## src/rtl/nn_pkg.sv

```systemverilog
// Shared constants and types for the network readout path.
// Scores are two's complement Q8.8.
// Pure declarations: no logic, no latency, no flow control.
package nn_pkg;
    localparam int SCORE_W = 16;
    localparam int NUM_CLASSES_DEF = 10;
    localparam logic [SCORE_W-1:0] SCORE_MIN = 16'h8000;

    typedef enum logic [1:0] {
        IDLE,
        ACCUM,
        DONE,
        HOLD
    } state_t;
endpackage

```

## src/rtl/argmax_classifier_if.sv

```systemverilog
// Score stream in, classification result out.
// Wires only; no latency.
// Both directions use valid/ready; the transfer happens when both are high.
interface argmax_classifier_if
    import nn_pkg::*;
#(
    parameter int DATA_W = SCORE_W,
    parameter int IDX_W  = 4
);
    logic              score_valid;
    logic              score_ready;
    logic [DATA_W-1:0] score_data;
    logic              result_valid;
    logic              result_ready;
    logic [IDX_W-1:0]  result_class;
    logic [DATA_W-1:0] result_score;
    logic [DATA_W-1:0] result_margin;

    modport master (
        output score_valid, score_data, result_ready,
        input  score_ready, result_valid, result_class, result_score, result_margin
    );

    modport slave (
        input  score_valid, score_data, result_ready,
        output score_ready, result_valid, result_class, result_score, result_margin
    );
endinterface

```

## src/rtl/top2_tracker.sv

```systemverilog
// Running best / second-best score tracker with best index.
// One cycle: a qualified update lands on the next clock edge.
// No flow control; the owner decides when upd_en is allowed.
module top2_tracker
    import nn_pkg::*;
#(
    parameter int DATA_W = SCORE_W,
    parameter int IDX_W  = 4
) (
    input  logic              clk,
    input  logic              reset,
    input  logic              init,
    input  logic              upd_en,
    input  logic [DATA_W-1:0] score,
    input  logic [IDX_W-1:0]  idx,
    output logic [DATA_W-1:0] best,
    output logic [DATA_W-1:0] second,
    output logic [IDX_W-1:0]  best_idx
);
    localparam logic [DATA_W-1:0] MIN_VAL = {SCORE_MIN[SCORE_W-1], {(DATA_W-1){1'b0}}};

    logic [DATA_W-1:0] best_nxt;
    logic [DATA_W-1:0] second_nxt;
    logic [IDX_W-1:0]  idx_nxt;

    // Strict compare keeps the earlier index on a tie; the tied score still lands in second.
    always_comb begin
        best_nxt   = best;
        second_nxt = second;
        idx_nxt    = best_idx;
        if (init) begin
            best_nxt   = MIN_VAL;
            second_nxt = MIN_VAL;
            idx_nxt    = '0;
        end else if (upd_en) begin
            if ($signed(score) > $signed(best)) begin
                second_nxt = best;
                best_nxt   = score;
                idx_nxt    = idx;
            end else if ($signed(score) > $signed(second)) begin
                second_nxt = score;
            end
        end
    end

    always_ff @(posedge clk or negedge reset) begin
        if (!reset) begin
            best     <= '0;
            second   <= '0;
            best_idx <= '0;
        end else begin
            best     <= best_nxt;
            second   <= second_nxt;
            best_idx <= idx_nxt;
        end
    end
endmodule

```

## src/rtl/argmax_classifier.sv

```systemverilog
// Reduces each frame of NUM_CLASSES scores to class, score and saturated margin.
// Result valid 2 cycles after the last score transfer (DONE, then HOLD).
// score_ready is low outside ACCUM, so the stream stalls while a result is pending.
module argmax_classifier
    import nn_pkg::*;
#(
    parameter int NUM_CLASSES = NUM_CLASSES_DEF,
    parameter int DATA_W      = SCORE_W,
    parameter int IDX_W       = 4
) (
    input  logic              clk,
    input  logic              reset,
    input  logic              start,
    argmax_classifier_if.slave bus,
    output logic              busy,
    output logic              frame_err
);
    localparam logic [IDX_W-1:0] LAST_IDX = IDX_W'(NUM_CLASSES - 1);

    state_t            state_q, state_d;
    logic [IDX_W-1:0]  cnt_q, cnt_d;
    logic              trk_init, trk_upd, load_res, set_err;
    logic              rv_q, rv_d;
    logic [DATA_W-1:0] best, second;
    logic [IDX_W-1:0]  best_idx;
    logic signed [DATA_W:0] diff;
    logic [DATA_W-1:0] margin;
    logic [IDX_W-1:0]  class_q;
    logic [DATA_W-1:0] score_q, margin_q;

    top2_tracker #(.DATA_W(DATA_W), .IDX_W(IDX_W)) u_tracker (
        .clk      (clk),
        .reset    (reset),
        .init     (trk_init),
        .upd_en   (trk_upd),
        .score    (bus.score_data),
        .idx      (cnt_q),
        .best     (best),
        .second   (second),
        .best_idx (best_idx)
    );

    // best >= second always, so the top bit only rises on overflow of the unsigned field.
    assign diff   = $signed({best[DATA_W-1], best}) - $signed({second[DATA_W-1], second});
    assign margin = diff[DATA_W] ? '1 : diff[DATA_W-1:0];

    always_comb begin
        state_d  = state_q;
        cnt_d    = cnt_q;
        rv_d     = rv_q;
        trk_init = 1'b0;
        trk_upd  = 1'b0;
        load_res = 1'b0;
        set_err  = 1'b0;
        case (state_q)
            IDLE: begin
                if (start) begin
                    state_d  = ACCUM;
                    cnt_d    = '0;
                    trk_init = 1'b1;
                end
            end
            ACCUM: begin
                // A restart wins over any score presented in the same cycle.
                if (start) begin
                    cnt_d    = '0;
                    trk_init = 1'b1;
                    set_err  = (cnt_q != '0);
                end else if (bus.score_valid) begin
                    trk_upd = 1'b1;
                    if (cnt_q == LAST_IDX) begin
                        state_d = DONE;
                        cnt_d   = '0;
                    end else begin
                        cnt_d = cnt_q + 1'b1;
                    end
                end
            end
            DONE: begin
                load_res = 1'b1;
                rv_d     = 1'b1;
                state_d  = HOLD;
            end
            HOLD: begin
                if (rv_q && bus.result_ready) begin
                    rv_d = 1'b0;
                    if (start) begin
                        state_d  = ACCUM;
                        cnt_d    = '0;
                        trk_init = 1'b1;
                    end else begin
                        state_d = IDLE;
                    end
                end
            end
            default: state_d = IDLE;
        endcase
    end

    always_ff @(posedge clk or negedge reset) begin
        if (!reset) begin
            state_q   <= IDLE;
            cnt_q     <= '0;
            rv_q      <= 1'b0;
            class_q   <= '0;
            score_q   <= '0;
            margin_q  <= '0;
            frame_err <= 1'b0;
        end else begin
            state_q <= state_d;
            cnt_q   <= cnt_d;
            rv_q    <= rv_d;
            if (load_res) begin
                class_q  <= best_idx;
                score_q  <= best;
                margin_q <= margin;
            end
            if (set_err) begin
                frame_err <= 1'b1;
            end
        end
    end

    assign bus.score_ready   = (state_q == ACCUM);
    assign busy              = (state_q == ACCUM);
    assign bus.result_valid  = rv_q;
    assign bus.result_class  = class_q;
    assign bus.result_score  = score_q;
    assign bus.result_margin = margin_q;
endmodule

```

## src/flat_wrapper.sv

```systemverilog
// flat-port wrapper written by rule: the top's interface ports become plain ports
module argmax_classifier_flat import nn_pkg::*;
#(
    parameter int NUM_CLASSES = NUM_CLASSES_DEF,
    parameter int DATA_W      = SCORE_W,
    parameter int IDX_W       = 4
)
  (clk, reset, start, busy, frame_err, bus_score_valid, bus_score_data, bus_result_ready, bus_score_ready, bus_result_valid, bus_result_class, bus_result_score, bus_result_margin);
  argmax_classifier_if #(.DATA_W(DATA_W), .IDX_W(IDX_W)) bus_i ();
  input  logic clk;
  input  logic reset;
  input  logic start;
  output logic busy;
  output logic frame_err;
  input wire logic [$bits(bus_i.score_valid)-1:0] bus_score_valid;
  input wire logic [$bits(bus_i.score_data)-1:0] bus_score_data;
  input wire logic [$bits(bus_i.result_ready)-1:0] bus_result_ready;
  output wire logic [$bits(bus_i.score_ready)-1:0] bus_score_ready;
  output wire logic [$bits(bus_i.result_valid)-1:0] bus_result_valid;
  output wire logic [$bits(bus_i.result_class)-1:0] bus_result_class;
  output wire logic [$bits(bus_i.result_score)-1:0] bus_result_score;
  output wire logic [$bits(bus_i.result_margin)-1:0] bus_result_margin;
  assign bus_i.score_valid = bus_score_valid;
  assign bus_i.score_data = bus_score_data;
  assign bus_i.result_ready = bus_result_ready;
  assign bus_score_ready = bus_i.score_ready;
  assign bus_result_valid = bus_i.result_valid;
  assign bus_result_class = bus_i.result_class;
  assign bus_result_score = bus_i.result_score;
  assign bus_result_margin = bus_i.result_margin;
  argmax_classifier #(.NUM_CLASSES(NUM_CLASSES), .DATA_W(DATA_W), .IDX_W(IDX_W)) u_core (.clk(clk), .reset(reset), .start(start), .bus(bus_i), .busy(busy), .frame_err(frame_err));
endmodule
```

## config.mk

```make
export PLATFORM = asap7
export DESIGN_NAME = argmax_classifier_flat
export DESIGN_NICKNAME = d
export VERILOG_FILES = /design/src/rtl/nn_pkg.sv /design/src/rtl/argmax_classifier_if.sv /design/src/rtl/top2_tracker.sv /design/src/rtl/argmax_classifier.sv /design/src/flat_wrapper.sv
export SDC_FILE = /design/constraint.sdc
export NUM_CORES = 1
export LEC_CHECK = 0
export BUFFER_PORTS_ARGS = -buffer_cell BUFx2_ASAP7_75t_R
export CORE_MARGIN = 1.2
export CORE_UTILIZATION = 60
export CORNER = BC
export DETAILED_ROUTE_END_ITERATION = 8
export PLACE_DENSITY = 0.8
export SKIP_CTS_REPAIR_TIMING = 1
export SLEW_MARGIN = 10
export SYNTH_ARGS = -nofsm -noshare
export SYNTH_HDL_FRONTEND = slang
export SYNTH_SLANG_ARGS = --single-unit
```

## constraint.sdc

```tcl
# times in ps, capacitances in fF
create_clock -name clk -period 450 [get_ports clk]
set_clock_uncertainty 20 [all_clocks]
set_input_delay 0 -clock clk [delete_from_list [all_inputs] [get_ports clk]]
set_output_delay 0 -clock clk [all_outputs]
set_load 2 [all_outputs]
```

==> results of run 1 <==
## cell type report
class                   count  area [um^2]
clock buffers              13         1.57
clock inverters             2        0.146
fillers                   666         33.9
inverters                  88         3.85
multi-input cells         372         44.1
flip-flops and latches     80         30.3
well taps                  84         2.45
tie cells                  80         3.50
repair buffers            160         11.9
## power breakdown
part           total [mW]  leakage [nW]  internal [mW]  switching (mW)
registers           0.530          9.05          0.410           0.120
logic                1.41          40.8          0.743           0.667
clock network       0.179          1.36         0.0876          0.0910
## path summary, 6_finish.rpt
path                                            startpoint                           end  slack, ps  cells after the start
worst max-delay path            u_core.u_tracker.second[0]  u_core.bus.result_margin[13]         38                     15
worst min-delay path                     bus_score_data[8]      u_core.u_tracker.best[8]          2                      6
worst max register to register  u_core.u_tracker.second[0]  u_core.bus.result_margin[13]         38                     15
worst min register to register            u_core.frame_err              u_core.frame_err         18                      1
max in group asynchronous                            reset   u_core.bus.result_margin[0]        348                      8
min in group asynchronous                            reset    u_core.bus.result_score[0]         13                      7
## placed cells by master (no fill, tap or decap), drive strengths merged, types with 17 or more instances in the layout
master and n:
BUF 173, INV 90, DFFASRHQN 80, TIEHI 80, NAND2 45, AO21 40, OR3 37, OA21 24
XOR2 24, XNOR2 23, AO22 21, AND2 17, AOI211 17
## per-layer routing
| metal | track usage [%] | routed length (um) |
|---|---|---|
| M2 | 25.6 | 623 |
| M3 | 22.7 | 957 |
| M4 | 2.16 | 231 |
| M5 | 3.12 | 44 |
| M6 | 0 | 0 |
| M7 | 0 | 0 |
## kinds of logic after synthesis
family | Yosys count
AO/OA/AOI/OAI | 168
adder cells (fa/ha/maj) | 17
AND/OR/NAND/NOR | 140
XOR/XNOR | 47
flip-flops | 80
buffers and inverters | 130
other | 1
## state kept, by name, indices dropped and copies added (netlist names)
| register | count |
|---|---|
| u_core.u_tracker.best | 16 |
| u_core.bus.result_class | 4 |
| u_core.u_tracker.best_idx | 4 |
| u_core.cnt_q | 4 |
| u_core.state_q | 2 |
| u_core.frame_err | 1 |
| u_core.bus.result_margin | 16 |
| u_core.u_tracker.second | 16 |
| u_core.bus.result_valid | 1 |
| u_core.bus.result_score | 16 |
## through the flow
stage | worst slack [ps] | std cells | cell area, um^2 | utilization [%]
2_1_floorplan | 18.4 | 662 | 85.2 | -
3_3_place_gp | 52.8 | 777 | 89.7 | 68.2
3_5_place_dp | 46.8 | 777 | 89.7 | 68.2
4_1_cts | 42.7 | 792 | 91.4 | 69.5
5_1_grt | 29.5 | 879 | 97.8 | 74.3
6_report | 37.9 | 879 | 97.8 | 74.3
## worst max-delay path, stage by stage (launching register included)
cell                     delay [ps]
DFFASRHQNx1_ASAP7_75t_R          54
INVx1_ASAP7_75t_R                16
AO222x2_ASAP7_75t_R              35
AO31x2_ASAP7_75t_R               18
AO21x1_ASAP7_75t_R               22
OA211x2_ASAP7_75t_R              31
OA31x2_ASAP7_75t_R               19
OA211x2_ASAP7_75t_R              30
OA222x2_ASAP7_75t_R              24
AOI211x1_ASAP7_75t_R             15
FAx1_ASAP7_75t_R                 24
INVx1_ASAP7_75t_R                19
AND3x1_ASAP7_75t_R               24
NAND2x1_ASAP7_75t_R               7
OR3x1_ASAP7_75t_R                20
OA211x2_ASAP7_75t_R              27
==> impl_results.rst, run 1 <==
.. list-table::
   :header-rows: 1

   * - Metric
     - Value
   * - Synthesized flop and latch total
     - 80
   * - Number of synthesis warnings
     - 1
   * - Fraction of the mapped netlist area in compound gates
     - 25.7%
   * - Pre-Repair DR Iteration Count
     - 4
   * - Drt wl/cell
     - 2.11 um
   * - Worst-path maximum fanout
     - 4
   * - Die ar.
     - around 200 um^2
   * - Synth area leaders
     - DFFASRHQNx1_ASAP7_75t_R (37%), NAND2x1_ASAP7_75t_R (4.8%), INVx1_ASAP7_75t_R (4.7%), XNOR2x2_ASAP7_75t_R (4.5%), AO21x1_ASAP7_75t_R (4.3%)
   * - Maximum number of pins on one net before global-route repair
     - 53
   * - Number of slew-limit violations in the final report
     - 0
   * - Total of max-cap violations
     - 0
   * - Synthesized-area fraction occupied by and/or/nand/nor cells
     - between 10% and 20%
   * - Main combinational cell family by area after synthesis
     - compound AO/OA/AOI/OAI gates
   * - Top-area cell type share of the netlist area
     - 37.1%
   * - Starting utilization of the core area
     - 62.1%
   * - Count of input and output buffers
     - 60
   * - Cell area after technology mapping
     - approximately 80 um^2
   * - CP Data Arrival Time
     - 435 ps
   * - Most instantiated library cell after synthesis
     - INVx1_ASAP7_75t_R
   * - Vertical die dimension
     - 14.1 um
   * - Total leakage power
     - 51.2 nW
   * - Count of endpoints failing setup in the final report
     - 0
   * - Time the final worst path needs with I/O delays and setup
     - 412 ps
   * - Required @ worst endpoint
     - 473 ps
   * - Final weighted congestion in routability-driven placement
     - about 0.61
   * - TritonCTS clock tree
     - built
   * - Class of the most critical hold timing path
     - primary input to flip-flop
   * - Clk sink count
     - 80
   * - Largest voltage drop on the vdd net
     - 6.46 mV
   * - Num CTS Buffers
     - 9
   * - Worst hold slack across all endpoints
     - 1.54 ps
   * - Dpl hpwl
     - 1.32 mm
   * - Ant. Diodes
     - 0
   * - Detailed-route via count
     - 6389
   * - CP Launch Type
     - flip-flop
   * - Arithmetic-cell share of the synthesized area counting full adders, half adders and majority gates
     - under 10%
   * - GRT overflow
     - 0
   * - Result of the run
     - completed
   * - Clock tree root buffer cell
     - BUFx4_ASAP7_75t_R
   * - Clock insertion delay at the later pin of the skew report
     - 49 ps
   * - Cell count after synthesis
     - 583
   * - Final Cycle Share
     - 91.6%
   * - Number of distinct standard cells referenced by the synthesized netlist
     - between 40 and 50
   * - Critical path capture point type
     - flip-flop
   * - Wirelength, routed
     - 1.86 mm
   * - Relative slew slack
     - 56.1%
   * - Register area share after synthesis
     - 37.1%
   * - Number of placed I/O pins
     - 61
   * - Area of the core
     - ~130 um^2
   * - Fraction of registers with async set/reset
     - 100%
   * - Total Power
     - 2.12 mW
   * - Library cell occupying the most area in the post-synthesis netlist
     - DFFASRHQNx1_ASAP7_75t_R
   * - CP Class
     - flip-flop to flip-flop
   * - ANT nets after route
     - 0
   * - RSZ-0062 raised after global routing
     - false
   * - Top flip-flop cell by instance count after synthesis
     - DFFASRHQNx1_ASAP7_75t_R
   * - Area grow syn2layout
     - 19.6%
   * - Total Nets Final
     - ~810
   * - Cell types with the highest counts after synthesis
     - INVx1_ASAP7_75t_R (88), DFFASRHQNx1_ASAP7_75t_R (80), NAND2x1_ASAP7_75t_R (45)
   * - Fraction of layout cells with a size suffix above 1
     - approximately 40%
   * - First DRT Iteration DRCs
     - 163
   * - Number of rows created at floorplan
     - 42
   * - Cell Pwr Density
     - 21700 nW/um^2
   * - Actual transition at the worst max-transition pin
     - about 140 ps
   * - Endpoints failing hold
     - 0
   * - Global-route wire length before repair
     - 2.75 mm
   * - H-tree levels
     - 3
   * - Synthesized-area fraction occupied by xor and xnor cells
     - 9.28%
   * - Vias in the first global route
     - 5454
   * - Total global-route track usage
     - 11.0%
   * - Die Span X
     - about 14 um
   * - Total negative slack
     - 0 ps
   * - Peak clock frequency supported by timing
     - 2430 MHz
   * - Bufs on Longest Clock Path
     - 2
   * - Syn Area/Cell
     - 0.140 um^2
   * - Vias per std cell
     - 7.27
   * - DRC viols
     - 0
   * - Clock transition time at the flip-flop clock pins of the worst setup and hold paths
     - 21 ps
(Power assumes the default switching activity.)
==> run 2, diff against run 1 <==
--- a/config.mk
+++ b/config.mk
@@ -6,11 +6,12 @@
 export NUM_CORES = 1
 export LEC_CHECK = 0
 export BUFFER_PORTS_ARGS = -buffer_cell BUFx2_ASAP7_75t_R
+export CORE_ASPECT_RATIO = 0.75
 export CORE_MARGIN = 1.2
-export CORE_UTILIZATION = 60
+export CORE_UTILIZATION = 38
 export CORNER = BC
 export DETAILED_ROUTE_END_ITERATION = 8
-export PLACE_DENSITY = 0.8
+export PLACE_DENSITY = 0.55
 export SKIP_CTS_REPAIR_TIMING = 1
 export SLEW_MARGIN = 10
 export SYNTH_ARGS = -nofsm -noshare
==> run 2 against run 1 <==
Register-to-register slack worse by 4 ps; routed wire length is 12% higher; count of clock-buffer cells in the layout is 3 lower; cell count is 1.9% higher.
==> impl_results.rst, run 2 (synthesis gave the netlist of run 1 again) <==
.. list-table::
   :header-rows: 1

   * - Metric
     - Value
   * - Count of input and output buffers
     - 60
   * - Placed standard-cell area
     - 90.1 um^2
   * - Count of endpoints failing setup in the final report
     - 0
   * - Wirelength, routed
     - between 2 and 2.5 mm
   * - Total leakage power
     - 51.7 nW
   * - Starting utilization of the core area
     - 39.1%
   * - First DRT Iteration DRCs
     - approximately 160
   * - Area grow syn2layout
     - 21.0%
   * - Time the final worst path needs with I/O delays and setup
     - about 420 ps
   * - Area of the core
     - 209 um^2
   * - Clk sink count
     - 80
   * - Multi-input gate area in the final layout
     - 44.1 um^2
   * - Die Span X
     - roughly 19 um
   * - Bufs on Longest Clock Path
     - 2
   * - CP Launch Type
     - flip-flop
   * - Die ar.
     - about 290 um^2
   * - H-tree levels
     - 3
   * - Pre-Repair DR Iteration Count
     - 4
   * - Dpl hpwl
     - 1.41 mm
   * - Post-route M2 wirelength
     - approximately 900 um
   * - Design internal power
     - 1.23 mW
   * - Final worst setup slack
     - 33.5 ps
   * - Largest voltage drop on the vdd net
     - 4.17 mV
   * - Result of the run
     - completed
   * - Num CTS Buffers
     - 9
   * - Drt wl/cell
     - roughly 2.3 um
   * - Min-delay src
     - bus_score_data[13]
   * - Actual transition at the worst max-transition pin
     - around 180 ps
   * - Detailed-routed wire length on M4
     - 201 um
   * - Maximum number of pins on one net before global-route repair
     - 59
   * - CP Class
     - flip-flop to flip-flop
   * - Total Power
     - between 2 and 2.5 mW
   * - Vias per std cell
     - 7.17
   * - Total Nets Final
     - 822
   * - Power share of the combinational group
     - 66.8%
   * - Clock tree root buffer cell
     - BUFx4_ASAP7_75t_R
   * - CP Data Arrival Time
     - between 400 and 500 ps
   * - Switching part of the total power
     - 42.5%
   * - Fin area
     - 98.9 um^2
   * - Fraction of layout cells with a size suffix above 1
     - 40.3%
   * - Number of slew-limit violations in the final report
     - 0
   * - Critical path capture point type
     - flip-flop
   * - Clock insertion delay at the later pin of the skew report
     - 51 ps
   * - DRC viols
     - 0
   * - Final weighted congestion in routability-driven placement
     - just under 0.6
   * - Number of rows created at floorplan
     - 46
   * - Most common cell after layout, fill and taps aside
     - BUFx2_ASAP7_75t_R
   * - Required @ worst endpoint
     - 475 ps
   * - ANT nets after route
     - 0
   * - Global-route wire length before repair
     - 3.04 mm
   * - Area taken by flip-flops and latches
     - 30.3 um^2
   * - Clk pwr share
     - under 10%
   * - Number of placed I/O pins
     - 61
   * - Post-placement cell count
     - 787
   * - Worst R2R Path Depth
     - 15
   * - Worst-path maximum fanout
     - 6
   * - Register-to-register setup slack
     - 33 ps
   * - Vertical die dimension
     - around 15 um
   * - Ant. Diodes
     - 0
   * - Cell Pwr Density
     - 21600 nW/um^2
   * - Endpoint, Worst Hold
     - u_core.u_tracker.best[13]
   * - Endpoints failing hold
     - 0
   * - Highest routing layer actually used
     - M5
   * - Top library cells by usage in the layout, fill and taps aside
     - BUFx2_ASAP7_75t_R (153), INVx1_ASAP7_75t_R (88), DFFASRHQNx1_ASAP7_75t_R (80), TIEHIx1_ASAP7_75t_R (80), NAND2x1_ASAP7_75t_R (45)
   * - Peak clock frequency supported by timing
     - between 2000 and 2500 MHz
   * - Wire length on M3
     - 926 um
   * - TritonCTS clock tree
     - built
   * - Instance count along the most critical hold path
     - 6
   * - Final-layout fill cell count
     - between 1000 and 1500
   * - Total negative slack
     - 0 ps
   * - Relative slew slack
     - 43.9%
   * - Setup WS pre-CTS
     - roughly 42 ps
   * - Critical register-to-register path startpoint
     - u_core.u_tracker.best[3]
   * - Sequential group share of total power
     - about a quarter
   * - Class of the most critical hold timing path
     - primary input to flip-flop
   * - Total of max-cap violations
     - 0
   * - Total global-route track usage
     - 8.36%
   * - Launching element of the worst setup path
     - u_core.u_tracker.best[3]
   * - Vias in the first global route
     - 5334
   * - RSZ-0062 raised after global routing
     - false
   * - Detailed-route via count
     - 6423
   * - Count of placed standard cells in the final layout, fillers left out
     - 896
   * - Final Cycle Share
     - 92.6%
   * - Sw Pwr
     - 0.908 mW
   * - Clock transition time at the flip-flop clock pins of the worst setup and hold paths
     - about 22 ps
   * - Reg-to-Reg End
     - u_core.bus.result_margin[13]
   * - GRT overflow
     - 0
==> run 2: cell types whose count changed in the layout (fill, tap and decap cells not counted) <==
| cell | previous run | this run |
|---|---|---|
| BUFx3_ASAP7_75t_R | 13 | 15 |
| BUFx2_ASAP7_75t_R | 148 | 153 |
| INVx3_ASAP7_75t_R | 2 | 1 |
| INVx5_ASAP7_75t_R | 0 | 3 |
| CKINVDCx6p67_ASAP7_75t_R | 0 | 1 |
| INVx4_ASAP7_75t_R | 0 | 1 |
| BUFx8_ASAP7_75t_R | 2 | 0 |
==> run 2: metal layers <==
layer	vias to the layer above	track usage, %
M4	39	2.13
M3	366	14.8
M1	2334	-
M7	-	0
M2	3684	22.5
M5	0	1.57
M6	0	0
==> run 2: layout make-up <==
type | count | area share (%)
Multi-Input combinational cell | 372 | 44.6
Sequential cell | 80 | 30.7
Timing Repair Buffer | 168 | 12.6
Inverter | 88 | 3.89
Tie cell | 80 | 3.54
Tap cell | 92 | 2.71
Clock buffer | 10 | 1.16
Clock inverter | 6 | 0.826
==> run 2: critical path, stage by stage (launching register included) <==
cell                     delay [ps]
DFFASRHQNx1_ASAP7_75t_R          60
INVx1_ASAP7_75t_R                25
AO22x1_ASAP7_75t_R               29
AOI22x1_ASAP7_75t_R              11
AO21x1_ASAP7_75t_R               23
OA211x2_ASAP7_75t_R              31
OA31x2_ASAP7_75t_R               19
OA211x2_ASAP7_75t_R              30
OA222x2_ASAP7_75t_R              24
AOI211x1_ASAP7_75t_R             15
FAx1_ASAP7_75t_R                 26
INVx1_ASAP7_75t_R                19
AND3x1_ASAP7_75t_R               24
NAND2x1_ASAP7_75t_R               7
OR3x1_ASAP7_75t_R                20
OA211x2_ASAP7_75t_R              27
==> run 2: worst max-delay path by stage <==
stage,end,slack [ps],cells past startpoint
after floorplan,u_core.bus.result_margin[13],18,16
after global placement,u_core.bus.result_margin[13],49,14
after detailed placement,u_core.bus.result_margin[13],42,14
after CTS,u_core.bus.result_margin[13],37,15
after global routing,u_core.bus.result_margin[13],19,15
final,u_core.bus.result_margin[13],33,15
==> run 2: power groups by stage <==
| stage | Sequential, mW | Combinational [mW] | Clock (mW) |
|---|---|---|---|
| global placement | 0.532 | 1.38 | 0 |
| detailed placement | 0.533 | 1.38 | 0 |
| floorplan | 0.503 | 1.19 | 0 |
| CTS | 0.524 | 1.39 | 0.190 |
| finish | 0.524 | 1.43 | 0.186 |
| global route | 0.532 | 1.49 | 0.197 |
==> run 2: metrics by stage <==
stage / util (%) / hold WS (ps)
after global placement: 43.1 / -0.789
after detailed placement: 43.1 / -0.661
final: 47.3 / 0.862
after floorplan: - / -36.9
after CTS: 44.0 / -56.7
after global routing: 47.3 / 0.626
